--- src/rtl/mem_arbiter.sv ---
// mem_arbiter: two-master arbiter in front of the single-port 32-bit system RAM.
// Define MEM_ARBITER_RR_EN for strict round-robin instead of priority + starvation guard.
module mem_arbiter #(
    parameter int ADDR_W   = 16,
    parameter int MAX_WAIT = 8
) (
    input  logic              clk,
    input  logic              rst_n,
    input  logic              m0_rd_en,
    input  logic              m0_wr_en,
    input  logic [ADDR_W-1:0] m0_addr,
    input  logic [31:0]       m0_wr_data,
    input  logic [3:0]        m0_wr_mask,
    output logic [31:0]       m0_rd_data,
    output logic              m0_rd_valid,
    output logic              m0_wr_ack,
    input  logic              m1_rd_en,
    input  logic              m1_wr_en,
    input  logic [ADDR_W-1:0] m1_addr,
    input  logic [31:0]       m1_wr_data,
    input  logic [3:0]        m1_wr_mask,
    output logic [31:0]       m1_rd_data,
    output logic              m1_rd_valid,
    output logic              m1_wr_ack,
    output logic              mem_rd_en,
    output logic              mem_wr_en,
    output logic [ADDR_W-1:0] mem_addr,
    output logic [31:0]       mem_wr_data,
    output logic [3:0]        mem_wr_mask,
    input  logic [31:0]       mem_rd_data,
    output logic              busy
);

    localparam logic [1:0] S_IDLE   = 2'd0;
    localparam logic [1:0] S_ACCESS = 2'd1;
    localparam logic [1:0] S_RESP   = 2'd2;

    logic [1:0]        r_state;
    logic              r_owner;
    logic              r_wr;
    logic [ADDR_W-1:0] r_addr;
    logic [31:0]       r_wr_data;
    logic [3:0]        r_wr_mask;

    logic w_m0_pend;
    logic w_m1_pend;
    logic w_any;
    logic w_grant1;
    logic w_idle;
    logic w_access;
    logic w_resp;

    assign w_m0_pend = m0_rd_en | m0_wr_en;
    assign w_m1_pend = m1_rd_en | m1_wr_en;
    assign w_any     = w_m0_pend | w_m1_pend;
    assign w_idle    = (r_state == S_IDLE);
    assign w_access  = (r_state == S_ACCESS);
    assign w_resp    = (r_state == S_RESP);

`ifdef MEM_ARBITER_RR_EN
    logic r_last;

    // Contention goes to whoever did not win the previous grant.
    assign w_grant1 = w_m1_pend & (~w_m0_pend | ~r_last);

    always_ff @(posedge clk or negedge rst_n) begin
        if (!rst_n) begin
            r_last <= 1'b1;
        end else if (w_idle && w_any) begin
            r_last <= w_grant1;
        end
    end
`else
    localparam int CNT_W = $clog2(MAX_WAIT + 2);
    localparam logic [CNT_W-1:0] MAX_CNT = CNT_W'(MAX_WAIT);

    logic [CNT_W-1:0] r_wait_cnt;

    assign w_grant1 = w_m1_pend &
                      (~w_m0_pend | (r_wait_cnt == MAX_CNT));

    // Counts master 1 losses in IDLE; saturates so the force stays armed.
    always_ff @(posedge clk or negedge rst_n) begin
        if (!rst_n) begin
            r_wait_cnt <= '0;
        end else if (w_idle && w_any) begin
            if (w_grant1) begin
                r_wait_cnt <= '0;
            end else if (w_m1_pend && (r_wait_cnt != MAX_CNT)) begin
                r_wait_cnt <= r_wait_cnt + 1'b1;
            end
        end
    end
`endif

    always_ff @(posedge clk or negedge rst_n) begin
        if (!rst_n) begin
            r_state   <= S_IDLE;
            r_owner   <= 1'b0;
            r_wr      <= 1'b0;
            r_addr    <= '0;
            r_wr_data <= '0;
            r_wr_mask <= '0;
        end else begin
            case (r_state)
                S_IDLE: begin
                    if (w_any) begin
                        r_state <= S_ACCESS;
                        r_owner <= w_grant1;
                        if (w_grant1) begin
                            r_wr      <= m1_wr_en;
                            r_addr    <= m1_addr;
                            r_wr_data <= m1_wr_data;
                            r_wr_mask <= m1_wr_mask;
                        end else begin
                            r_wr      <= m0_wr_en;
                            r_addr    <= m0_addr;
                            r_wr_data <= m0_wr_data;
                            r_wr_mask <= m0_wr_mask;
                        end
                    end
                end
                S_ACCESS: begin
                    r_state <= r_wr ? S_IDLE : S_RESP;
                end
                S_RESP: begin
                    r_state <= S_IDLE;
                end
                default: begin
                    r_state <= S_IDLE;
                end
            endcase
        end
    end

    // Writes to address 0 are acknowledged but never reach the RAM.
    assign mem_rd_en   = w_access & ~r_wr;
    assign mem_wr_en   = w_access & r_wr & (r_addr != '0);
    assign mem_addr    = w_access ? r_addr : '0;
    assign mem_wr_data = w_access ? r_wr_data : '0;
    assign mem_wr_mask = w_access ? r_wr_mask : 4'b1111;

    assign m0_wr_ack   = w_access & r_wr & ~r_owner;
    assign m1_wr_ack   = w_access & r_wr & r_owner;
    assign m0_rd_valid = w_resp & ~r_owner;
    assign m1_rd_valid = w_resp & r_owner;
    assign m0_rd_data  = m0_rd_valid ? mem_rd_data : '0;
    assign m1_rd_data  = m1_rd_valid ? mem_rd_data : '0;

    assign busy = ~w_idle;

endmodule

--- config.mk ---
export PLATFORM = ihp-sg13g2
export DESIGN_NAME = mem_arbiter
export DESIGN_NICKNAME = d
export VERILOG_FILES = /design/src/rtl/mem_arbiter.sv
export SDC_FILE = /design/constraint.sdc
export NUM_CORES = 1
export LEC_CHECK = 0
export ABC_AREA = 0
export BUFFER_PORTS_ARGS = -buffer_cell sg13g2_buf_2
export CORE_MARGIN = 25
export CORE_UTILIZATION = 43
export CTS_CLUSTER_SIZE = 6
export DETAILED_ROUTE_END_ITERATION = 16
export GPL_ROUTABILITY_DRIVEN = 0
export HOLD_SLACK_MARGIN = 0.02
export PLACE_DENSITY_LB_ADDON = 0.25
export SLEW_MARGIN = 20
export SYNTH_ARGS = -nofsm -noshare
export SYNTH_HDL_FRONTEND = slang
export SYNTH_SLANG_ARGS = --single-unit
--- constraint.sdc ---
create_clock -name clk -period 1 [get_ports clk]
set_clock_uncertainty 0.05 [all_clocks]
set_input_delay 0 -clock clk [delete_from_list [all_inputs] [get_ports clk]]
set_output_delay 0 -clock clk [all_outputs]
set_load 0.02 [all_outputs]
==> results of run 1 <==
## registers in the layout (all words and copies together), names as in the netlist
signal / cells
r_wr_data: 32
r_addr: 16
r_wait_cnt: 4
r_wr_mask: 4
r_state: 2
r_owner: 1
r_wr: 1
## cell usage after synthesis (all sizes together)
master and instances:
mux2 3, and4 1, a22oi 53, and3 2
buf 51, and2 116, nor4 5, nor2b 59
a21oi 53, inv 56, dfrbpq 60, nand3 1
nand4 1, a21o 3, o21ai 57, nor2 7
nand2 6
## metal layers
metal	up-vias	part of all wire [%]
Metal4	20	17
Metal5	-	0.14
Metal1	2773	-
Metal3	781	34
Metal2	3381	49
## layout make-up
type / count / share of cell area, %
repair buffers: 510 / 52.9
multi-input cells: 367 / 24.2
clock buffers: 17 / 2.44
inverters: 56 / 1.97
clock inverters: 4 / 0.136
flip-flops and latches: 60 / 18.3
## cells by family after synthesis
logic type / after synthesis / synth area share [%]
simple gates: 198 / 24.0
compound gates: 166 / 21.5
buf+inv: 107 / 14.8
flops: 60 / 39.0
mux: 3 / 0.722
## timing repair
| action | CTS | global route |
|---|---|---|
| resized for setup | 258 | 114 |
| hold buffers | 107 | 0 |
| endpoints found under the setup margin | 173 | 181 |
| hold endpoints to repair | 57 | 0 |
| setup buffers | 13 | 17 |
| pin swaps | 71 | 38 |
## layout by cell type, fill, tap and decap left out, drive strengths merged
cell type,instances
and2,116
nand2,6
dfrbpq,60
nand4,1
and4,1
mux2,3
a21o,3
nand3,1
nor2,7
nor4,5
inv,60
and3,2
a21oi,53
nor2b,59
a22oi,53
o21ai,57
dlygate4sd3,107
buf,420
## worst max-delay path: stages (launching register included)
cell             delay, ps
sg13g2_dfrbpq_1        190
sg13g2_buf_2            90
sg13g2_nor2b_2          70
sg13g2_nor2b_2         140
sg13g2_buf_8           130
sg13g2_buf_16           80
sg13g2_and2_2          130
sg13g2_buf_8            90
## worst paths after layout
kind	endpoint	slack [ps]	start	cells past startpoint
max in group asynchronous	r_addr[11]$_DFFE_PN0P_	260	rst_n	4
min	r_addr[3]$_DFFE_PN0P_	150	m1_rd_en	6
min in group asynchronous	r_wait_cnt[3]$_DFFE_PN0P_	280	rst_n	3
max	m0_rd_data[19]	-310	r_state[0]$_DFFE_PN0P_	7
max reg2reg	r_addr[13]$_DFFE_PN0P_	-290	r_wait_cnt[1]$_DFFE_PN0P_	7
min reg2reg	r_wr_data[27]$_DFFE_PN0P_	260	r_wr_data[27]$_DFFE_PN0P_	2
## power groups by stage
stage               logic, mW  registers (mW)  clock network [mW]
finish                   13.6            5.53                2.03
global route             14.1            5.61                2.14
detailed placement       6.49            5.36                   0
CTS                      10.7            5.35                1.94
floorplan                4.45            5.21                   0
global placement         6.36            5.34                   0
## per-stage QoR
stage | setup WS, ps | hold WS, ps | TNS (ps) | area (um^2)
floorplan | 53.6 | 45.5 | 0 | 7540
global placement | -34.4 | 129 | -540 | 10300
detailed placement | -128 | 130 | -2670 | 10300
CTS | -228 | 59.3 | -26780 | 15000
global route | -377 | 155 | -52590 | 16000
finish | -312 | 151 | -42640 | 16000
==> results.txt, run 1 <==
The flow ran to the end, but the final reports show violations. The checks that failed: fanout limit, setup timing. The I/O pin count came out at 265. After synthesis, flip-flops and latches occupy 39.0% of the total area. Setup repair after global routing could not meet its margin everywhere. The H-tree depth is 4. Power spread over the standard cell area amounts to 1320 nW/um^2.

The area of the multi-input gates is 3890 um^2. The time the final worst path needs with I/O delays and setup is 1310 ps. The area fraction of the dominant cell type after synthesis came out at 39.0%. The starting density of the core came out at 44.6%. The clock network is responsible for 9.6% of the overall power. The number of global-route vias before repair is 6056. The area growth from synthesis to layout is 113%.

The number of vias after detailed routing is 6955. The synthesized netlist occupies a cell area of 7540 um^2. For the worst-skew pair, the clock arrives at the later sink with an insertion delay of 330 ps. Static timing analysis puts the maximum clock frequency at 762 MHz. The placed instance count came out at 864.

The Metal2 demand-to-capacity share in global routing came out at 41.8%. The sequential fraction of design power came out at 26.2%. In this run the tool buffered the top-level ports with 264 buffer cells. The die is 182 um tall. The number of CTS-inserted buffers is 17. The combinational fraction of design power is 64.2%.

0 antenna diodes ended up in the layout. The peak ir drop on the vdd network is 22900 uV. The portion of the clock cycle consumed by the worst path in the final layout came out at 131%. The final-stage net count is 1154. The global router's overall resource usage is 14.6%. The iteration-0 DRC count of the detailed router came out at 898. The floorplan die width is 182 um. The required time at the worst-slack endpoint came out at 950 ps. The tree is rooted in a sg13g2_buf_4.

The post-CTS clock slew at the launch and capture registers of the worst setup and hold paths is 30 ps. The number of instances in the synthesized netlist is 534. The filler cells instantiated in the layout total 247. The reported net switching power is 7.29 mW.

The final critical-path setup slack is -312 ps. The worst min-delay path category is in -> reg. For this run, the detailed router's first-pass iteration total came to 5. The hold violation total from the final report is 0. The remaining antenna violation count is 0. The utilization after layout came out at 94.9%.

The footprint of the flip-flops and latches is 2940 um^2. Detailed routing placed a total of 15200 um of wire on Metal3. The final wirelength is 44600 um. The max-fanout violation count is 1. In the detailed route, the total length drawn on Metal4 is 7560 um. The number of max-slew violations in the final report came out at 0.

The cell taking the most area after synthesis is sg13g2_dfrbpq_1. The die covers 33300 um^2. Synthesis produced a netlist with a net count of 676. Max-cap violations in this run came to 0.

The arrival time of data at the critical path endpoint came out at 1260 ps. The number of antenna violations at the first check in global routing was 0. The average instance area after synthesis came out at 14.1 um^2. The remaining design rule violation count came out at 0. After detailed routing, the average wire length per cell comes to 44.0 um. For this run, the number of Yosys warnings is 1.

After the flow finishes, the layout carries non-filler instances totaling 1014. The remaining global-route overflow came out at 0. The tree built by TritonCTS fans out to 60 sinks.

The number of failing setup endpoints in the final timing report came out at 181. The first global-routing pass estimated 52700 um of wire. Of all nets on the critical path, the largest fanout is 8. The post-route total power is 21.1 mW. The net switching fraction of the power came out at 34.5%. The Metal3 routing resource usage after global routing came out at 17.1%. The internal power of the cells totals 13.8 mW.

Global routing consumed, on the Metal4 layer, 2.80% of the routing resources. TritonCTS built the clock tree. The area of the core is 16900 um^2. The pin count of the biggest net entering global routing is 17. The static leakage power is 356 nW.

STA classifies the critical path endpoint as an output pin. Counting along the longest clock path gives a buffer depth of 2. The worst setup path is launched from a register. The Metal2 wire length came out at 21800 um. The register bit total from synthesis came out at 60. The worst setup path is of the reg -> out kind. The most used routing layer is Metal2. The worst pin sits at a relative slew slack of 88.5%. The via density per instance is 6.86. The HPWL after detailed placement is 21600 um. Of the cells placed in the final design, the portion with a size suffix greater than 1 is 47.8%. The netlist uses 25 different library cells. The slew of the pin with the lowest slew margin came out at 288 ps.

After synthesis, the cell types taking the most area are sg13g2_dfrbpq_1 (39%), sg13g2_and2_1 (14%), sg13g2_a22oi_1 (7.6%). The floorplan has 34 rows. The well-tap cell count is 0.
Power figures use the tool's default switching activity.
==> inputs of run 2 (changes only) <==
BUFFER_PORTS_ARGS = -buffer_cell sg13g2_buf_4   (was -buffer_cell sg13g2_buf_2)
CORE_UTILIZATION = 35   (was 43)
==> results.txt, run 2 (synthesis gave the netlist of run 1 again) <==
The remaining antenna violation count is 0 (unchanged). The wire length of the first global-routing pass was 47300 um (-10%). STA classifies the critical path startpoint as a register. The slack of the worst reg-to-reg path was -130 ps (+160 ps). The number of flip-flops under the largest register name is 32 (unchanged).

The portion of the clock cycle consumed by the worst path in the final layout came to 122% (-9.1 points). The path with the worst hold slack has its endpoint at r_wr_data[1]$_DFFE_PN0P_. The number of max-cap violations was 0 (unchanged). The peak ir drop on the vdd network is 27000 uV (+18%).

The HPWL after detailed placement was 22100 um (+2.2%). The fraction of layout instances using a drive strength above 1 is 46.0% (-1.8 points). The number of global-route vias before repair is 5943 (-1.9%). The final wirelength came out at 34300 um (-23%). The max-fanout violation count was 1 (unchanged). The number of failing setup endpoints in the final timing report came out at 181 (unchanged).

The library cell used most frequently in the layout, excluding fill and tap cells, is sg13g2_buf_8. Setup repair after global routing could not meet its margin everywhere. The biggest fanout along the worst timing path came out at 7 (-1). The final critical-path setup slack came out at -221 ps (+90.6 ps).

The remaining global-route overflow is 0 (unchanged). The depth of the worst hold-timing path came out at 5 (-1). The number of vias after detailed routing came out at 5821 (-16%).

The largest registers in the layout are r_wr_data: 32 flops, r_addr: 16 flops. The power per standard cell area came out at 1300 nW/um^2 (-1.1%). Ranked by flip-flop count, first place goes to r_wr_data. The number of buffers on the longest clock path is 2 (unchanged). The antenna diode count came out at 0 (unchanged).

The library cells used most frequently in the layout, excluding fill and tap cells, are sg13g2_buf_8 (156), sg13g2_buf_4 (152), sg13g2_dlygate4sd3_1 (107), sg13g2_and2_1 (88), sg13g2_inv_1 (58). The final reports fail on fanout limit, setup timing. The area of the core is 21000 um^2 (+24%). The wire length per cell is 33.3 um (-24%).

The top achievable clock speed is 819 MHz (+7.4%). The number of sinks handled by clock tree synthesis came to 60 (unchanged). The post-CTS clock slew at the launch and capture registers of the worst setup and hold paths came out at 30 ps (about the same). The total iterations of the first detailed-routing run came out at 5 (unchanged). The remaining design rule violation count came out at 0 (unchanged). The pin count of the biggest net entering global routing is 17 (unchanged). In this run the critical register-to-register path is captured at r_wr_mask[3]$_DFFE_PN0P_. The global router's overall resource usage is 11.0% (-3.6 points). The area growth from synthesis to layout is 135%. TritonCTS built the clock tree. The iteration-0 DRC count of the detailed router is 407 (-55%).

The I/O pin count is 265 (unchanged). The number of CTS-inserted buffers was 17 (unchanged). The hold violation total from the final report is 0 (unchanged).

The number of port buffers came out at 264 (unchanged). The die height came out at 197 um (+7.9%). The H-tree depth is 4 (unchanged). The static leakage power came out at 520 nW (+46%). The arrival time of data at the critical path endpoint came out at 1170 ps (-90 ps). STA classifies the critical path endpoint as an output pin. In this run the worst hold path is classified as in -> reg.

The floorplan die width is 197 um (+7.9%). The clock tree root buffer cell is sg13g2_buf_8. The beginning of the worst hold path is m1_rd_en.

The via density per instance was 5.66 (-17%). The depth of the most critical reg-to-reg path came out at 9 (+2). The utilization after layout came to 84.4% (-11 points). The setup path with the least slack is of type reg -> out. The slew of the pin with the lowest slew margin came out at 252 ps (-36.1 ps).

The required time at the worst-slack endpoint is 950 ps (about the same). The number of max-slew violations in the final report is 0 (unchanged). The number of antenna violations at the first check in global routing is 0 (unchanged). The worst relative slew slack came to 89.9% (+1.4 points). The clock latency on the worst-skew pair is 290 ps (-40 ps). The cell row count is 38 (+12%).

The starting density of the core was 36.0% (-8.6 points). The final-stage net count was 1168 (+1.2%). The time the final worst path needs with I/O delays and setup came out at 1220 ps (-90.6 ps). The launch point of the worst reg-to-reg path is r_state[0]$_DFFE_PN0P_. The full die area is 38700 um^2 (+16%).

The well-tap cell count was 0 (unchanged). The run finished, with violations left. The worst hold-check slack came out at 79.2 ps (-71.5 ps).
-- run 2: changes by cell type in the layout (fill, tap and decap cells not counted), sizes merged --
cell | previous run | this run
buf | 420 | 434
-- run 2: layout make-up --
cell class	instances	area (um^2)
inverter	56	323
fill	611	3280
sequential	60	2940
timing repair buffer	524	9820
multi-input combinational	367	3830
clock buffer	17	749
clock inverter	4	21.8
-- run 2: worst max-delay path, cell delays in order, from the launching register on --
cell and delay (ps):
sg13g2_dfrbpq_1 180, sg13g2_buf_2 70, sg13g2_nor2b_2 100, sg13g2_nor2b_2 130, sg13g2_buf_8 120, sg13g2_buf_8 80, sg13g2_and2_1 110, sg13g2_buf_8 90
-- run 2: what timing repair did --
action                     in CTS  in global routing
hold endpoints to repair       65                  0
pin swaps                      92                 36
setup endpoints to repair     174                180
hold buffers                  107                  0
resized for setup             254                 88
setup buffers                  27                 15
-- run 2: per-stage QoR --
step	power (mW)	setup slack [ps]	TNS (ps)	area, um^2	instances
2_1_floorplan	9.66	53.6	0	7540	534
3_3_place_gp	13.0	-40.4	-640	11900	862
3_5_place_dp	13.2	-123	-2930	11900	863
4_1_cts	20.9	-233	-26080	16800	1018
5_1_grt	23.9	-308	-38850	17700	1028
6_report	23.0	-221	-26460	17700	1028
-- run 2: report_power, final --
group          internal (mW)  switching (mW)
registers               4.91           0.485
logic                   8.99            5.31
clock network           2.40           0.919
-- run 2: worst max path at each step --
stage,start,endpoint,slack [ps],cells after the start
after CTS,r_state[1]$_DFFE_PN0P_,m0_rd_data[29],-230,7
final,r_state[1]$_DFFE_PN0P_,m0_rd_data[1],-220,7
after global routing,r_state[1]$_DFFE_PN0P_,m0_rd_data[29],-310,7
after floorplan,r_state[0]$_DFFE_PN0P_,r_wr_data[10]$_DFFE_PN0P_,50,7
after detailed placement,r_state[0]$_DFFE_PN0P_,mem_wr_data[0],-120,7
after global placement,r_wait_cnt[3]$_DFFE_PN0P_,r_wr_data[24]$_DFFE_PN0P_,-40,6
-- run 2: layer usage --
layer	vias up	global-route usage, %	routed length (um)
Metal1	2816	-	-
Metal2	2835	30.0	19900
Metal3	170	15.5	13200
Metal4	0	0.353	1140
Metal5	-	0	0
==> inputs of run 3 (changes only) <==
clock period = 1.4 ns   (was 1 ns; I/O delays follow)
==> results.txt, run 3 (synthesis gave the netlist of run 1 again) <==
The required time at the worst-slack endpoint is 1520 ps (+570 ps). The hold violation total from the final report came out at 0 (unchanged). The peak ir drop on the vdd network came out at 9570 uV (-65%).

The register with the most flip-flops in the final layout is r_wr_data. The combinational fraction of design power came out at 45.5% (-17 points). In this run the critical register-to-register path is captured at r_wr_data[2]$_DFFE_PN0P_. STA classifies the critical path startpoint as a register.

The cell row count came out at 38 (unchanged). The power per standard cell area came out at 818 nW/um^2 (-37%). The footprint of the flip-flops and latches is 2940 um^2 (-0.18%).

The launch point of the worst reg-to-reg path is r_state[0]$_DFFE_PN0P_. The number of port buffers came out at 264 (unchanged). The highest cell delay on the worst timing path is 380 ps (+200 ps). The path with the worst hold slack has its endpoint at r_wait_cnt[0]$_DFFE_PN0P_. The routed length on Metal3 came to 12000 um (-9.1%).

The detailed-routed wire length on Metal4 was 613 um (-46%). The depth of the worst hold-timing path is 4 (-1). The utilization after layout is 66.1% (-18 points). The I/O pin count came out at 265 (unchanged). The slowest stage of the critical path is the sg13g2_dlygate4sd3_1 cell. The pin count of the biggest net entering global routing came out at 17 (unchanged). The global-route Metal4 utilization came out at 0.307% (-0.046 points). The number of global-route vias before repair came to 5304 (-11%). The slack of the worst reg-to-reg path is 90 ps (+220 ps). The number of buffers and inverters on the critical path came to 3 (-1). The sequential fraction of design power came to 33.8% (+10 points).

The wire length per cell came out at 28.8 um (-13%). The max-fanout violation count came out at 1 (unchanged). The wire length of the first global-routing pass came out at 40900 um (-14%). The arrival time of data at the critical path endpoint came out at 1440 ps (+270 ps). The Metal3 routing resource usage after global routing is 14.2% (-1.3 points). Setup repair after global routing left no endpoint under its margin. The top achievable clock speed came out at 761 MHz. The relative contribution of the clock network to total power came out at 20.7% (+6.3 points). The path class of the tightest hold or removal check is in -> reg.

The iteration-0 DRC count of the detailed router came out at 297 (-27%). The floorplan die width came out at 197 um (unchanged). The starting density of the core is 36.0% (unchanged). The HPWL after detailed placement is 21900 um (-0.71%). The antenna diode count came to 0 (unchanged).

The remaining global-route overflow came out at 0 (unchanged). STA classifies the critical path endpoint as a register. The portion of the clock cycle consumed by the worst path in the final layout came out at 93.9%. The post-route total power came to 11.3 mW (-51%). The final-layout fill cell count is 1022 (+67%). The number of failing setup endpoints in the final timing report was 0 (-100%). The Metal2 wire length came out at 15300 um (-23%).

The largest registers in the layout are r_wr_data: 32 flops, r_addr: 16 flops. The worst hold path begins at m1_rd_en. The biggest fanout along the worst timing path came out at 6 (-1). The remaining antenna violation count came out at 0 (unchanged).

The worst hold-check slack came to 81.2 ps (+2.00 ps). The total iterations of the first detailed-routing run was 4 (-1). The signal on the critical path passes through nor2_2 > inv_4 > a21o_2 > buf_2 > a21oi_1 > a22oi_1 > dlygate4sd3_1. The global router's overall resource usage is 9.47% (-1.6 points). The number of flip-flops under the largest register name came to 32 (unchanged). The cell-internal power is 7.73 mW (-53%). The final wirelength came to 27900 um (-18%).

The full die area was 38700 um^2 (unchanged). The fraction of layout instances using a drive strength above 1 was 31.9% (-14 points). The area of the multi-input gates is 3490 um^2 (-8.8%). The via density per instance came to 5.27 (-6.9%). The number of antenna violations at the first check in global routing was 0 (unchanged). The remaining design rule violation count came out at 0 (unchanged). The area of the core is 21000 um^2 (unchanged). The depth of the most critical reg-to-reg path came to 7 (-2).

The slew of the pin with the lowest slew margin came out at 233 ps (-19.2 ps). TritonCTS built the clock tree. The die height came to 197 um (unchanged). The cell family contributing the most delay on the critical path is buffers and inverters. The well-tap cell count came out at 0 (unchanged). The final reports fail on fanout limit.

The post-CTS clock slew at the launch and capture registers of the worst setup and hold paths came to 30 ps (about the same). The reported net switching power is 3.61 mW (-46%). The H-tree depth came out at 4 (unchanged). In the layout the commonest cells are sg13g2_buf_4 (266), sg13g2_and2_1 (115), sg13g2_dlygate4sd3_1 (107), sg13g2_buf_1 (75), sg13g2_dfrbpq_1 (60). Compared with the post-synthesis result, the final layout area differs by 83.7%. Clock tree synthesis selected as its root buffer the cell sg13g2_buf_8. The number of vias after detailed routing is 5107 (-12%). Leaving out fill and tap cells, the most frequent cell in the layout is sg13g2_buf_4.

The net switching fraction of the power is 31.8% (+2.7 points). The worst setup path is of the reg -> reg kind. After global routing, the most crowded layer is Metal2. The sum of negative setup slack came out at 0 ps (+26460 ps). The static leakage power was 606 nW (+17%).

The number of max-slew violations in the final report came out at 0 (unchanged). The final-stage net count is 1109 (-5.1%). The worst relative slew slack is 90.7% (+0.77 points). The time the final worst path needs with I/O delays and setup came out at 1310 ps.

The number of sinks handled by clock tree synthesis came to 60 (unchanged). The clock latency on the worst-skew pair came out at 290 ps (about the same). The number of buffers on the longest clock path came out at 2 (unchanged). The run finished, with violations left.

The number of max-cap violations is 0 (unchanged). The number of CTS-inserted buffers came out at 17 (unchanged). The Metal2 demand-to-capacity share in global routing came out at 24.6% (-5.4 points).
-- run 3: cell type report --
cell class                      count  area share [%]
Clock buffer                       17            5.41
Multi-Input combinational cell    367            25.2
Timing Repair Buffer              465            45.8
Inverter                           56            2.24
Sequential cell                    60            21.2
Clock inverter                      4           0.157
-- run 3: power groups by stage --
stage | Combinational [mW] | Clock (mW) | Sequential, mW
2_1_floorplan | 3.18 | 0 | 3.72
3_3_place_gp | 4.82 | 0 | 3.83
3_5_place_dp | 4.89 | 0 | 3.84
4_1_cts | 5.13 | 2.38 | 3.83
5_1_grt | 5.60 | 2.45 | 3.89
6_report | 5.16 | 2.35 | 3.83
-- run 3: worst max path at each step --
stage,start,depth (start not counted),to,slack [ps]
floorplan,r_state[0]$_DFFE_PN0P_,7,r_wr_data[10]$_DFFE_PN0P_,450
global placement,m1_wr_en,7,r_wr_data[25]$_DFFE_PN0P_,240
detailed placement,r_state[0]$_DFFE_PN0P_,7,r_wr_data[18]$_DFFE_PN0P_,220
CTS,r_state[1]$_DFFE_PN0P_,6,m0_rd_data[18],10
global route,r_state[0]$_DFFE_PN0P_,5,mem_wr_data[16],1
finish,r_state[0]$_DFFE_PN0P_,7,r_wr_data[2]$_DFFE_PN0P_,90
-- run 3: through the flow --
step	std cells	worst slack (ps)	cell area [um^2]
after global placement	838	238	11300
after floorplan	534	454	7540
final	969	86.0	13800
after global routing	969	1.34	13800
after detailed placement	838	222	11300
after CTS	966	11.9	13800
-- run 3: worst reg2reg max path, delay by kind of cell (launching register included) --
family / cells / stage delay [ps]
AO/OA/AOI/OAI: 3 / 290
buffers and inverters: 3 / 550
flip-flops: 1 / 190
AND/OR/NAND/NOR: 1 / 110
-- run 3: timing repair --
action,in CTS,in global routing
hold buffers,107,0
endpoints found under the hold margin,62,0
setup buffers,0,3
endpoints found under the setup margin,17,29
resized for setup,1,6
pin swaps,0,0
-- run 3: layer usage --
metal   part of all wire (%)  vias up
Metal2                    55     2327
Metal5                     0        -
Metal1                     -     2676
Metal3                    43      104
Metal4                   2.2        0
